## src/rtl/disp_share_arbiter.sv

```systemverilog
// Round-robin arbiter that lends a shared 6-digit display to one of three requesters,
// with a minimum hold time and a forced rotation after MAX_HOLD cycles under contention.
module disp_share_arbiter #(
    parameter int unsigned MIN_HOLD = 4,
    parameter int unsigned MAX_HOLD = 16
) (
    input  logic        CLK,
    input  logic        RST,
    input  logic [2:0]  REQ,
    input  logic [23:0] HEX_0,
    input  logic [23:0] HEX_1,
    input  logic [23:0] HEX_2,
    input  logic [7:0]  DPM_0,
    input  logic [7:0]  DPM_1,
    input  logic [7:0]  DPM_2,
    output logic [2:0]  GNT,
    output logic [23:0] HEX_OUT,
    output logic [7:0]  DP_OUT,
    output logic        BLANK
);

    localparam int unsigned CntW = (MAX_HOLD > 1) ? $clog2(MAX_HOLD) : 1;
    localparam logic [CntW-1:0] MinCnt = CntW'(MIN_HOLD - 1);
    localparam logic [CntW-1:0] MaxCnt = CntW'(MAX_HOLD - 1);

    typedef enum logic [1:0] {StIdle, StHold, StOwn} state_e;

    state_e          state_q, state_d;
    logic [CntW-1:0] cnt_q, cnt_d, cnt_inc;
    logic [1:0]      ptr_q, ptr_d;
    logic [2:0]      gnt_q, gnt_d;
    logic [23:0]     hex_q, hex_d;
    logic [7:0]      dp_q, dp_d;
    logic            blank_q, blank_d;

    logic            cand_valid;
    logic [1:0]      cand_idx, scan_idx;
    logic            owner_req, others_req;
    logic            grant_new, track, load;
    logic [1:0]      src_idx;

    // Later iterations win, so scanning ptr+3 down to ptr+1 gives ptr+1 top priority.
    always_comb begin
        cand_valid = 1'b0;
        cand_idx   = ptr_q;
        scan_idx   = ptr_q;
        for (int i = 3; i >= 1; i--) begin
            scan_idx = 2'((int'(ptr_q) + i) % 3);
            if (REQ[scan_idx]) begin
                cand_valid = 1'b1;
                cand_idx   = scan_idx;
            end
        end
    end

    assign owner_req  = REQ[ptr_q];
    assign others_req = |(REQ & ~(3'b001 << ptr_q));
    assign cnt_inc    = (cnt_q == MaxCnt) ? cnt_q : cnt_q + CntW'(1);

    always_ff @(posedge CLK) begin
        if (RST) begin
            state_q <= StIdle;
            cnt_q   <= '0;
            ptr_q   <= 2'd2;
            gnt_q   <= 3'b000;
            hex_q   <= 24'h000000;
            dp_q    <= 8'h00;
            blank_q <= 1'b1;
        end else begin
            state_q <= state_d;
            cnt_q   <= cnt_d;
            ptr_q   <= ptr_d;
            gnt_q   <= gnt_d;
            hex_q   <= hex_d;
            dp_q    <= dp_d;
            blank_q <= blank_d;
        end
    end

    always_comb begin
        state_d   = state_q;
        cnt_d     = cnt_q;
        ptr_d     = ptr_q;
        grant_new = 1'b0;
        track     = 1'b0;
        unique case (state_q)
            StIdle: begin
                if (cand_valid) grant_new = 1'b1;
            end
            StHold: begin
                cnt_d = cnt_inc;
                track = owner_req;
                if (cnt_d == MinCnt) state_d = StOwn;
            end
            StOwn: begin
                if (!owner_req) begin
                    if (cand_valid) grant_new = 1'b1;
                    else            state_d   = StIdle;
                end else if ((cnt_q == MaxCnt) && others_req) begin
                    grant_new = 1'b1;
                end else begin
                    cnt_d = cnt_inc;
                    track = 1'b1;
                end
            end
            default: state_d = StIdle;
        endcase
        if (grant_new) begin
            ptr_d   = cand_idx;
            cnt_d   = '0;
            state_d = (MIN_HOLD == 1) ? StOwn : StHold;
        end
    end

    always_comb begin
        gnt_d   = gnt_q;
        blank_d = blank_q;
        hex_d   = hex_q;
        dp_d    = dp_q;
        load    = grant_new | track;
        src_idx = grant_new ? cand_idx : ptr_q;
        if (load) begin
            case (src_idx)
                2'd0: begin
                    hex_d = HEX_0;
                    dp_d  = DPM_0;
                end
                2'd1: begin
                    hex_d = HEX_1;
                    dp_d  = DPM_1;
                end
                default: begin
                    hex_d = HEX_2;
                    dp_d  = DPM_2;
                end
            endcase
        end
        if (state_d == StIdle) begin
            gnt_d   = 3'b000;
            blank_d = 1'b1;
        end else begin
            gnt_d   = 3'b001 << ptr_d;
            blank_d = 1'b0;
        end
    end

    assign GNT     = gnt_q;
    assign HEX_OUT = hex_q;
    assign DP_OUT  = dp_q;
    assign BLANK   = blank_q;

endmodule

```

## config.mk

```make
export PLATFORM = asap7
export DESIGN_NAME = disp_share_arbiter
export DESIGN_NICKNAME = d
export VERILOG_FILES = /design/src/rtl/disp_share_arbiter.sv
export SDC_FILE = /design/constraint.sdc
export NUM_CORES = 1
export LEC_CHECK = 0
export ABC_AREA = 1
export BUFFER_PORTS_ARGS = -buffer_cell BUFx2_ASAP7_75t_R
export CORE_UTILIZATION = 47
export CORNER = TC
export DETAILED_ROUTE_END_ITERATION = 7
export PLACE_DENSITY = 0.79
export SKIP_LAST_GASP = 1
export SLEW_MARGIN = 0
export SYNTH_ARGS = -nofsm -noshare
export SYNTH_HDL_FRONTEND = slang
export SYNTH_SLANG_ARGS = --single-unit
export TNS_END_PERCENT = 10
```

## constraint.sdc

```tcl
# times in ps, capacitances in fF
create_clock -name CLK -period 380 [get_ports CLK]
set_clock_uncertainty 20 [all_clocks]
set_input_delay 38 -clock CLK [delete_from_list [all_inputs] [get_ports CLK]]
set_output_delay 38 -clock CLK [all_outputs]
set_load 2 [all_outputs]
```

[After elaboration in Yosys (flattened, before gate mapping)]
Cells that the tools add are included.
W data, S select, Z words.
Cells by class
  add/subtract/negate cells: 4
  div/mod/pow operators: 3
  magnitude comparators: 4
  eq/ne operators: 7
  shift-type cells: 2
  mux-type cells: 34
  bitwise operators: 3
  reduce and logical (&&, ||, !) cells: 9
Operators with widths (count)
  $mod A32 B3 Y32 const B: 3
  $pmux W24 S2: 1
  $mux W2: 8
  $pmux W8 S2: 1
  $mux W1: 13
  $lt A2 B3 Y1 const B: 4
  $mux W4: 3
  $bmux W1 S2: 4
  $pmux W4 S2: 1
  $add A2 B2 Y3 const B: 2
  $logic_not A2 Y1: 3
  $pmux W2 S3: 1
  $shl A1 B2 Y3 const A: 2
  $add A4 B1 Y4 const B: 1
  $eq A2 B1 Y1 const B: 2
  $eq A4 B2 Y1 const B: 1
  $eq A4 B4 Y1 const B: 1
  $ne A2 B2 Y1 const B: 2
  $pmux W1 S2: 2
  $reduce_or A2 Y1: 2
  $add A2 B1 Y3 const B: 1
  $and A3 B3 Y3: 1
  $not A3 Y3: 1
  $reduce_and A3 Y1: 1
  other kinds (5): 5
Word-level totals
  flip-flop bits (word level): 44
  input port bits: 101
  output and inout port bits: 36
  logic and storage cells: 73

[Logic depth before layout (Yosys ltp)]
Gate-level depths: netlist (run 1).
  depth in word-level cells: 13
  gate-level depth with buffers: 14
  mapped depth without buffers: 12

[Worst setup path after synthesis (run 1)]
OpenSTA, ideal clock, no wires.
  path type: register to register
  from: reg ptr_q[1]
  to: reg dp_q[3], in the netlist DP_OUT[3]
  library setup time: 20.7 ps
  arrival: 329.3 ps
  data required time: 339.3 ps
  path slack: 10.0 ps
  stages on the path, launching flop included: 13
  buffers on the path: 2
  period minus slack after synthesis: 370.0 ps
  path through: DFFHQNx1 > BUFx6f > INVx5 > NAND3x2 > OAI21x1 > INVx1 > OAI21x1 > NAND3x1 > OAI21x1 > NOR2x2 > BUFx3 > AOI21x1 > AOI21x1
On the way
  word-level cells in the longest chain between the ends: 13
  elaborated cells on any way between the ends: 37
  classes of those cells: 3 x add/sub; 3 x div; 1 x eq/ne; 1 x shift; 23 x mux; 3 x bitwise; 3 x reduce/logical
Ends and longest elaborated chain
  from (decl): line 30  | logic [1:0] ptr_q, ptr_d;
  from (signal assigned): line 72  | ptr_q <= ptr_d;
  $add A2 B2 Y3: line 48  | scan_idx = 2'((int'(ptr_q) + i) % 3);
  $mod A32 B3 Y32: line 48
  $bmux W1 S2: line 49  | if (REQ[scan_idx]) begin
  $mux W1 (not written as such): line 49
  $mux W1 (3 in a row): line 49
  $mux W1: line 88, 97
  $mux W1: line 96  | if (!owner_req) begin
  $pmux W1 S2: line 86  | unique case (state_q)
  $mux W2: line 121  | src_idx = grant_new ? cand_idx : ptr_q;
  $eq A2 B1 Y1 or $logic_not A2 Y1 (tied branches): line 123  | case (src_idx)
  $pmux W8 S2: line 123
  to (signal assigned): line 75  | dp_q <= dp_d;
  to (decl): line 33  | logic [7:0] dp_q, dp_d;
Parallel ways exist; a longest one is shown, timed or not. The select of a mux whose other input is x is not followed.
A chain may end at the register's enable or synchronous reset.

[Worst setup path after layout (run 1)]
  from: reg ptr_q[1]
  to: reg hex_q[5], in the netlist HEX_OUT[5]
On the way
  word-level cells in the longest chain between the ends: 13
  elaborated cells on any way between the ends: 37
  classes of those cells: 3 x add/sub; 3 x div; 1 x eq/ne; 1 x shift; 23 x mux; 3 x bitwise; 3 x reduce/logical
Ends and longest elaborated chain
  $add A2 B2 Y3: line 48
  $mod A32 B3 Y32: line 48
  $bmux W1 S2: line 49
  $mux W1 (not written as such): line 49
  $mux W1 (3 in a row): line 49
  $mux W1: line 88, 97
  $mux W1: line 96
  $pmux W1 S2: line 86
  $mux W2: line 121
  $eq A2 B1 Y1 or $logic_not A2 Y1 (tied branches): line 123
  $pmux W24 S2: line 123
  to (signal assigned): line 66  | hex_q <= 24'h000000;
  to (signal assigned): line 74  | hex_q <= hex_d;
  to (decl): line 32  | logic [23:0] hex_q, hex_d;
Parallel ways exist; a longest one is shown, timed or not. The select of a mux whose other input is x is not followed.

==> results of run 1 <==
[power by group through the flow]
stage	Clock (mW)	Combinational (mW)	Sequential, mW
6_report	0.0873	0.343	0.182
5_1_grt	0.0908	0.358	0.184
4_1_cts	0.0877	0.306	0.181
3_5_place_dp	0	0.282	0.188
3_3_place_gp	0	0.278	0.187
2_1_floorplan	0	0.218	0.185
[kinds of logic (layout without fill, tap and decap cells)]
logic type | after synthesis | in the layout | synth area share
AOI/OAI and AO/OA | 189 | 189 | 0.441
xor gates and xnor gates | 2 | 2 | 0.00672
buffers and inverters | 121 | 434 | 0.136
DFF | 44 | 44 | 0.269
and+or+nand+nor | 66 | 66 | 0.148
[how the worst max path moves through the flow]
| stage | cells past startpoint | end | slack [ps] | start |
|---|---|---|---|---|
| after CTS | 12 | HEX_OUT[8] | 2 | ptr_q[1] |
| final | 13 | HEX_OUT[5] | -0.1 | ptr_q[1] |
| after global placement | 12 | HEX_OUT[15] | 8 | ptr_q[1] |
| after floorplan | 12 | DP_OUT[3] | 10 | ptr_q[1] |
| after detailed placement | 14 | HEX_OUT[17] | -2 | ptr_q[0] |
| after global routing | 13 | HEX_OUT[15] | -11 | ptr_q[1] |
[state kept, by name (all words and copies together), names as in the netlist]
signal,count
BLANK,1
DP_OUT,8
GNT,3
HEX_OUT,24
cnt_q,4
ptr_q,2
state_q,2
[repair_timing]
item / 4_1_cts / 5_1_grt
pin swaps: 0 / 10
setup buffers: 0 / 17
setup endpoints to repair: 25 / 33
hold endpoints to repair: 32 / 32
resized for setup: 5 / 17
hold buffers: 128 / 32
cloned: 0 / 2
[synthesized netlist by cell type (2+ instances only)]
library cell	n
AOI21x1	141
INVx1	90
DFFHQNx1	44
AO21x1	36
NOR2x1	26
BUFx2	17
NAND2x1	14
OAI21x1	10
NAND3x1	9
BUFx3	7
AND2x2	4
AND3x1	4
BUFx6f	3
INVx2	3
NOR3x1	3
NOR2x2	2
[cell type report]
class,count,area share
tap,74,0.0289
clock buffer,8,0.0119
multi-input combinational,257,0.383
sequential,44,0.172
inverter,94,0.0568
timing repair buffer,332,0.348
[worst reg2reg max path: stages (launching register included)]
cell and delay [ps]:
DFFHQNx2 85, BUFx6f 29, NOR2x1 13, NAND2x1 14, NAND2x1 25, NOR2x1 20, NAND2x1 19, INVx1 12
AOI21x1 15, OAI21x1 23, NOR2x2 32, BUFx6f 32, AOI21x1 15, AOI21x1 14
[metrics by stage]
stage	worst slack [ps]	instance area, sq um	hold WS [ps]	instances	setup TNS [ps]
floorplan	10.0	47.7	26.4	422	0
global placement	7.60	59.5	44.5	622	0
detailed placement	-1.61	59.5	45.1	622	-5.55
CTS	2.26	69.9	-13.0	758	0
global route	-10.8	74.7	4.50	809	-228
finish	-0.103	74.7	4.33	809	-0.103
[metal layers]
metal	wire length (microns)	track usage	vias to the layer above	part of all wire
M4	161	0.0311	86	0.11
M7	0	0	-	0
M5	79	0.0369	0	0.054
M3	760	0.249	363	0.52
M2	459	0.232	2554	0.31
M6	0	0	0	0
M1	-	-	1977	-
==> results.py, run 1 <==
metrics = {
    "sta": {
        "fmax_ghz": 2.63,
        "fin_crit_ps": 380,
        "hold_violations": 0,
        "worst_pin_slew_ps": 145,
        "finalSetupViolations": 1,
        "setup_ws_ps": -0.103,
        "period_share": 1.00,
        "slew_headroom": 0.548,
        "rsz0062_at_grt": "yes",
        "maxSlewViolCount": 0,
    },
    "layout": {
        "nets": 835,
        "drive_above_1_share": 0.490,
        "mostFrequentLayoutCells": "BUFx2 (301), AOI21x1 (141), INVx1 (89), DFFHQNx1 (43), AO21x1 (36)",
        "regArea_sq_um": 12.8,
        "area_growth_pct": 56.5,
        "multiInputGateArea_sq_um": 28.6,
        "final_core_util": 0.744,
        "n_antenna_cell": 0,
        "fillerInstances": 432,
        "final_common_cell": "BUFx2",
    },
    "hold_path": {
        "holdPathStages": 6,
        "hp-class": "input port to register",
        "min_from": "DPM_2[6]",
        "min_to": "DP_OUT[6]",
    },
    "synthesis": {
        "synth_area_leaders": "AOI21x1 (34%), DFFHQNx1 (27%), INVx1 (8.2%)",
        "yosysTopAreaCellShare": 0.345,
        "synthArstFlopShare": 0,
        "synth_area_leader_cell": "AOI21x1",
        "yosysWarnings": 1,
        "syn_area_sq_um": 47.7,
        "synth_nets": 523,
        "synth_area_per_cell_sq_um": 0.113,
        "ys_ff_latch": 44,
        "synth.distinct_cells": 25,
        "syn-instance-count": 422,
        "synth_flop_cell": "DFFHQNx1",
        "yosysSeqAreaShare": 0.269,
    },
    "worst_setup_path": {
        "r2r-end": "HEX_OUT[5]",
        "path_class": "register to register",
        "arrival_ps": 404,
        "worst_setup_path_end_kind": "register",
        "crit_chain": "BUFx6f, NOR2x1, NAND2x1, NAND2x1, NOR2x1, NAND2x1, INVx1, AOI21x1, OAI21x1, NOR2x2, BUFx6f, AOI21x1, AOI21x1",
        "crit_buf_inv": 3,
        "cpMaxStageDelayCell": "DFFHQNx2",
        "ff2ff_setup_slack_ps": -0.1,
        "cp-start-kind": "register",
        "ff2ff_path_depth": 13,
        "reg2reg_from": "ptr_q[1]",
        "cp_slowest_stage_delay_ps": 85,
        "cp_data_required_time_ps": 404,
        "crit_family": "simple AND/OR/NAND/NOR gates",
        "path_max_fanout": 8,
    },
    "power": {
        "comb_power_share": 0.560,
        "p_leak_nw": 61.2,
        "pwr-share-seq": 0.298,
        "power_mw": 0.613,
        "max-vdd-ir-drop_uv": 3110,
        "power.share.clock": 0.143,
        "switching_share": 0.411,
        "switching_power_mw": 0.252,
        "pwr_density_cell_nw_per_um2": 8200,
        "intPower_mw": 0.361,
    },
    "place": {
        "gp_congestion": 0.530,
        "io_buffers": 136,
        "place_hpwl_microns": 885,
    },
    "global_route": {
        "track_usage": 0.113,
        "grt_max_degree": 36,
        "grt_pass1_wl_microns": 2180,
        "grt_pass1_vias": 4712,
        "overflow": 0,
    },
    "floorplan": {
        "die_w_microns": 12.1,
        "coreArea_sq_um": 100,
        "fp.dieH_microns": 12.1,
        "rows": 37,
        "die_area_sq_um": 146,
        "io_pins": 137,
        "initial_core_util": 0.476,
    },
    "cts": {
        "root_buffer": "BUFx2",
        "cts_buffers": 5,
        "tritoncts": "built",
        "cts_sinks": 44,
        "path_clk_slew_ps": 45,
        "htree_levels": 2,
        "cts_buffer_depth": 2,
        "worstSkewPairLatency_ps": 58,
    },
    "route": {
        "drcViolationCount": 0,
        "drtAntennaViolNets": 0,
        "wl_per_cell_microns": 1.80,
        "first_iter_violations": 70,
        "vias": 4980,
        "wirelength_microns": 1460,
        "firstDrtPassIters": 3,
        "routed_via_density": 6.16,
    },
    "run_status": {
        "violations": "setup timing",
        "status": "finished with violations",
    },
    "run": {
        "max-cap-violations": 0,
    },
}
Power figures use the tool's default switching activity.
==> inputs of run 2 (changes only) <==
--- a/config.mk
+++ b/config.mk
@@ -16,4 +16,3 @@
 export SYNTH_ARGS = -nofsm -noshare
 export SYNTH_HDL_FRONTEND = slang
 export SYNTH_SLANG_ARGS = --single-unit
-export TNS_END_PERCENT = 10
==> results.py, run 2 (synthesized netlist as in run 1, its figures left out) <==
metrics = {
    "global_route": {
        "track_usage": 0.113,
        "overflow": 0,
        "grt_pass1_wl_microns": 2180,
        "grt_pass1_vias": 4712,
        "grt_max_degree": 36,
    },
    "route": {
        "first_iter_violations": 71,
        "drcViolationCount": 0,
        "wl_per_cell_microns": 1.81,
        "wirelength_microns": 1470,
        "drtAntennaViolNets": 0,
        "vias": 5006,
        "firstDrtPassIters": 3,
        "routed_via_density": 6.18,
    },
    "layout": {
        "n_antenna_cell": 0,
        "stdcell_area_sq_um": 74.8,
        "largest_reg_flops": 24,
        "drive_above_1_share": 0.490,
        "multiInputGateArea_sq_um": 28.6,
        "regArea_sq_um": 12.8,
        "nets": 836,
        "fillerInstances": 435,
        "area_growth_pct": 56.7,
        "mostFrequentLayoutCells": "BUFx2 (301), AOI21x1 (141), INVx1 (89), DFFHQNx1 (43), AO21x1 (36)",
        "final_common_cell": "BUFx2",
    },
    "run_status": {
        "status": "finished with violations",
        "violations": "setup timing",
    },
    "power": {
        "power_mw": 0.614,
        "max-vdd-ir-drop_uv": 3110,
        "pwr_density_cell_nw_per_um2": 8200,
        "p_leak_nw": 61.4,
    },
    "sta": {
        "slew_headroom": 0.541,
        "setup_tns_ps": -0.556,
        "setup_ws_ps": -0.556,
        "worst_pin_slew_ps": 147,
        "maxSlewViolCount": 0,
        "fmax_ghz": 2.63,
        "fin_hold_ws_ps": 4.13,
        "period_share": 1.00,
        "finalSetupViolations": 1,
        "fin_crit_ps": 381,
        "rsz0062_at_grt": "yes",
        "hold_violations": 0,
    },
    "place": {
        "gp_congestion": 0.530,
        "placed_cell_area_sq_um": 59.5,
        "place_hpwl_microns": 885,
        "io_buffers": 136,
        "post-place-ws_ps": -1.61,
    },
    "floorplan": {
        "io_pins": 137,
        "die_area_sq_um": 146,
        "initial_core_util": 0.476,
        "rows": 37,
        "coreArea_sq_um": 100,
        "fp.dieH_microns": 12.1,
        "die_w_microns": 12.1,
    },
    "cts": {
        "root_buffer": "BUFx2",
        "cts_buffer_depth": 2,
        "tritoncts": "built",
        "path_clk_slew_ps": 46,
        "worstSkewPairLatency_ps": 58,
        "htree_levels": 2,
        "cts_buffers": 5,
        "cts_sinks": 44,
    },
    "worst_setup_path": {
        "cp-start-kind": "register",
        "cp_data_required_time_ps": 404,
        "arrival_ps": 405,
        "path_max_fanout": 8,
        "ff2ff_setup_slack_ps": -0.6,
        "worst_setup_path_end_kind": "register",
        "path_class": "register to register",
    },
    "run": {
        "max-cap-violations": 0,
    },
    "hold_path": {
        "hp-class": "input port to register",
    },
}
## run 2: cell count changes in the layout (fill, tap and decap cells not counted), sizes merged
cell  change
BUF       +1
## run 2: report_power, final
group | internal, mW | switching [mW]
Sequential | 0.169 | 0.0131
Clock | 0.0402 | 0.0470
Combinational | 0.152 | 0.192
## run 2: layout make-up
type,instances,share of cell area
Multi-Input combinational cell,257,0.382
Tap cell,74,0.0288
Inverter,94,0.0567
Sequential cell,44,0.172
Timing Repair Buffer,333,0.349
Clock buffer,8,0.0119
## run 2: worst paths after layout
check | start | to | cells past startpoint
worst max-delay path | ptr_q[1] | HEX_OUT[5] | 13
worst min-delay path | DPM_2[6] | DP_OUT[6] | 6
worst max register to register | ptr_q[1] | HEX_OUT[5] | 13
worst min register to register | DP_OUT[3] | DP_OUT[3] | 2
## run 2: repair_timing
action | CTS | global route
hold endpoints to repair | 32 | 32
pin swaps | 0 | 10
gates cloned | 0 | 3
hold buffers | 128 | 32
setup buffers | 0 | 17
resized for setup | 5 | 19
setup endpoints to repair | 25 | 33
## run 2: metrics by stage
| stage | instances | util |
|---|---|---|
| global placement | 622 | 0.593 |
| floorplan | 422 | - |
| detailed placement | 622 | 0.593 |
| CTS | 758 | 0.697 |
| global route | 810 | 0.746 |
| finish | 810 | 0.746 |
## run 2: critical path, stage by stage (launching register included)
cell      delay [ps]
DFFHQNx2          85
BUFx6f            28
NOR2x1            12
NAND2x1           14
NAND2x1           25
NOR2x1            19
NAND2x1           19
INVx1             12
AOI21x1           15
OAI21x1           23
NOR2x2            32
BUFx6f            31
AOI21x1           14
AOI21x1           14
## run 2: routing by layer
metal | wire length (microns) | global-route usage | up-vias | share of wire
M6 | 0 | 0 | 0 | 0
M4 | 156 | 0.0311 | 86 | 0.11
M2 | 468 | 0.232 | 2578 | 0.32
M3 | 760 | 0.249 | 363 | 0.52
M7 | 0 | 0 | - | 0
M1 | - | - | 1979 | -
M5 | 81 | 0.0369 | 0 | 0.055
==> inputs of run 3 (changes only) <==
--- a/config.mk
+++ b/config.mk
@@ -10,7 +10,8 @@
 export CORE_UTILIZATION = 47
 export CORNER = TC
 export DETAILED_ROUTE_END_ITERATION = 7
-export PLACE_DENSITY = 0.79
+export PLACE_DENSITY_LB_ADDON = 0.25
+export SETUP_SLACK_MARGIN = 2.0
 export SKIP_LAST_GASP = 1
 export SLEW_MARGIN = 0
 export SYNTH_ARGS = -nofsm -noshare
==> results.py, run 3 (synthesized netlist as in run 1, its figures left out) <==
metrics = {
    "cts": {
        "cts_sinks": 44,
        "cts_buffers": 5,
        "htree_levels": 2,
        "tritoncts": "built",
        "worstSkewPairLatency_ps": 58,
        "root_buffer": "BUFx2",
        "cts_buffer_depth": 2,
        "path_clk_slew_ps": 47,
    },
    "global_route": {
        "grt_max_degree": 39,
        "grt-busiest-layer": "M3",
        "overflow": 0,
        "grt_pass1_vias": 4622,
        "gr-usage-m3": 0.241,
        "grt_pass1_wl_microns": 2120,
        "use_m4": 0.0238,
        "track_usage": 0.109,
        "m2_usage": 0.231,
    },
    "route": {
        "drtAntennaViolNets": 0,
        "routed_via_density": 6.16,
        "firstDrtPassIters": 4,
        "first_iter_violations": 61,
        "drcViolationCount": 0,
        "wl_per_cell_microns": 1.78,
        "vias": 5117,
        "wirelength_microns": 1480,
    },
    "worst_setup_path": {
        "cpMaxStageDelayCell": "DFFHQNx1",
        "arrival_ps": 399,
        "crit_buf_inv": 5,
        "cp-start-kind": "register",
        "crit_family": "buffers and inverters",
        "cp_common_cell": "OAI21x1",
        "path_class": "register to register",
        "cp_slowest_stage_delay_ps": 65,
        "crit_chain": "BUFx6f, BUFx4f, NAND3x2, OAI21x1, INVx1, OAI21x1, BUFx3, NAND3x2, OAI21x1, NOR2x2, BUFx6f, AOI21x1, AOI21x1",
        "path_max_fanout": 8,
        "cp_data_required_time_ps": 402,
        "worst_setup_path_end_kind": "register",
        "ff2ff_setup_slack_ps": 3,
    },
    "sta": {
        "fin_crit_ps": 377,
        "slew_headroom": 0.550,
        "maxSlewViolCount": 0,
        "rsz0062_at_grt": "yes",
        "worst_pin_slew_ps": 144,
        "setup_ws_ps": 3.04,
        "fmax_ghz": 2.65,
        "finalSetupViolations": 0,
        "period_share": 0.992,
        "setup_tns_ps": 0,
        "hold_violations": 0,
    },
    "layout": {
        "mostFrequentLayoutCells": "BUFx2 (301), AOI21x1 (141), INVx1 (89), DFFHQNx1 (44)",
        "stdcell_count": 831,
        "final_common_cell": "BUFx2",
        "nets": 857,
        "fillerInstances": 416,
        "n_antenna_cell": 0,
        "regArea_sq_um": 12.8,
        "largest_reg_flops": 24,
        "drive_above_1_share": 0.502,
        "multiInputGateArea_sq_um": 28.6,
        "area_growth_pct": 62.2,
        "final_core_util": 0.772,
    },
    "floorplan": {
        "initial_core_util": 0.476,
        "fp.dieH_microns": 12.1,
        "die_w_microns": 12.1,
        "io_pins": 137,
        "coreArea_sq_um": 100,
        "rows": 37,
        "die_area_sq_um": 146,
    },
    "place": {
        "io_buffers": 136,
        "dp.cells": 628,
        "post-place-ws_ps": -4.48,
        "place_hpwl_microns": 880,
        "gp_congestion": 0.541,
    },
    "hold_path": {
        "hp-class": "input port to register",
    },
    "run": {
        "max-cap-violations": 0,
    },
    "run_status": {
        "status": "complete, no violations",
    },
    "power": {
        "p_leak_nw": 65.3,
        "pwr_density_cell_nw_per_um2": 8130,
        "max-vdd-ir-drop_uv": 3170,
    },
}
run 3: path summary, 6_finish.rpt:
check / startpoint / depth (start not counted) / end
worst max register to register: ptr_q[0] / 13 / HEX_OUT[12]
worst min register to register: DP_OUT[0] / 2 / DP_OUT[0]
worst min-delay path: HEX_2[17] / 6 / HEX_OUT[17]
worst max-delay path: ptr_q[0] / 13 / HEX_OUT[12]
run 3: worst min-delay path, delay by kind of cell:
family	cells	cell delay, ps
buffers and inverters	3	40
AO/OA/AOI/OAI	3	26
run 3: where the power goes:
group | total, mW | switching (mW) | internal, mW
clock network | 0.0851 | 0.0479 | 0.0372
logic | 0.363 | 0.196 | 0.167
registers | 0.181 | 0.0119 | 0.169
total | 0.629 | 0.256 | 0.373
run 3: cell type report:
| type | count | share of cell area |
|---|---|---|
| timing repair buffer | 354 | 0.371 |
| multi-input combinational | 257 | 0.369 |
| sequential | 44 | 0.166 |
| inverter | 94 | 0.0548 |
| tap | 74 | 0.0279 |
| clock buffer | 7 | 0.00998 |
| clock inverter | 1 | 0.00132 |
run 3: per-layer routing:
| metal | vias to the layer above | wire length (microns) |
|---|---|---|
| M7 | - | 0 |
| M6 | 2 | 0 |
| M5 | 2 | 71 |
| M4 | 74 | 147 |
| M3 | 368 | 776 |
| M2 | 2650 | 485 |
| M1 | 2021 | - |
run 3: repair_timing:
action / 4_1_cts / 5_1_grt
setup buffers: 1 / 26
gates cloned: 0 / 8
hold buffers: 128 / 32
setup endpoints to repair: 31 / 33
gates resized for setup: 2 / 18
pin swaps: 0 / 12
hold endpoints to repair: 32 / 32
run 3: metrics by stage:
step | total power, mW | instance area [sq um] | hold WS, ps
2_1_floorplan | 0.403 | 47.7 | 26.4
3_3_place_gp | 0.476 | 60.4 | 44.8
5_1_grt | 0.651 | 77.4 | 3.20
4_1_cts | 0.582 | 70.8 | -12.8
6_report | 0.629 | 77.4 | 3.93
3_5_place_dp | 0.479 | 60.4 | 45.2
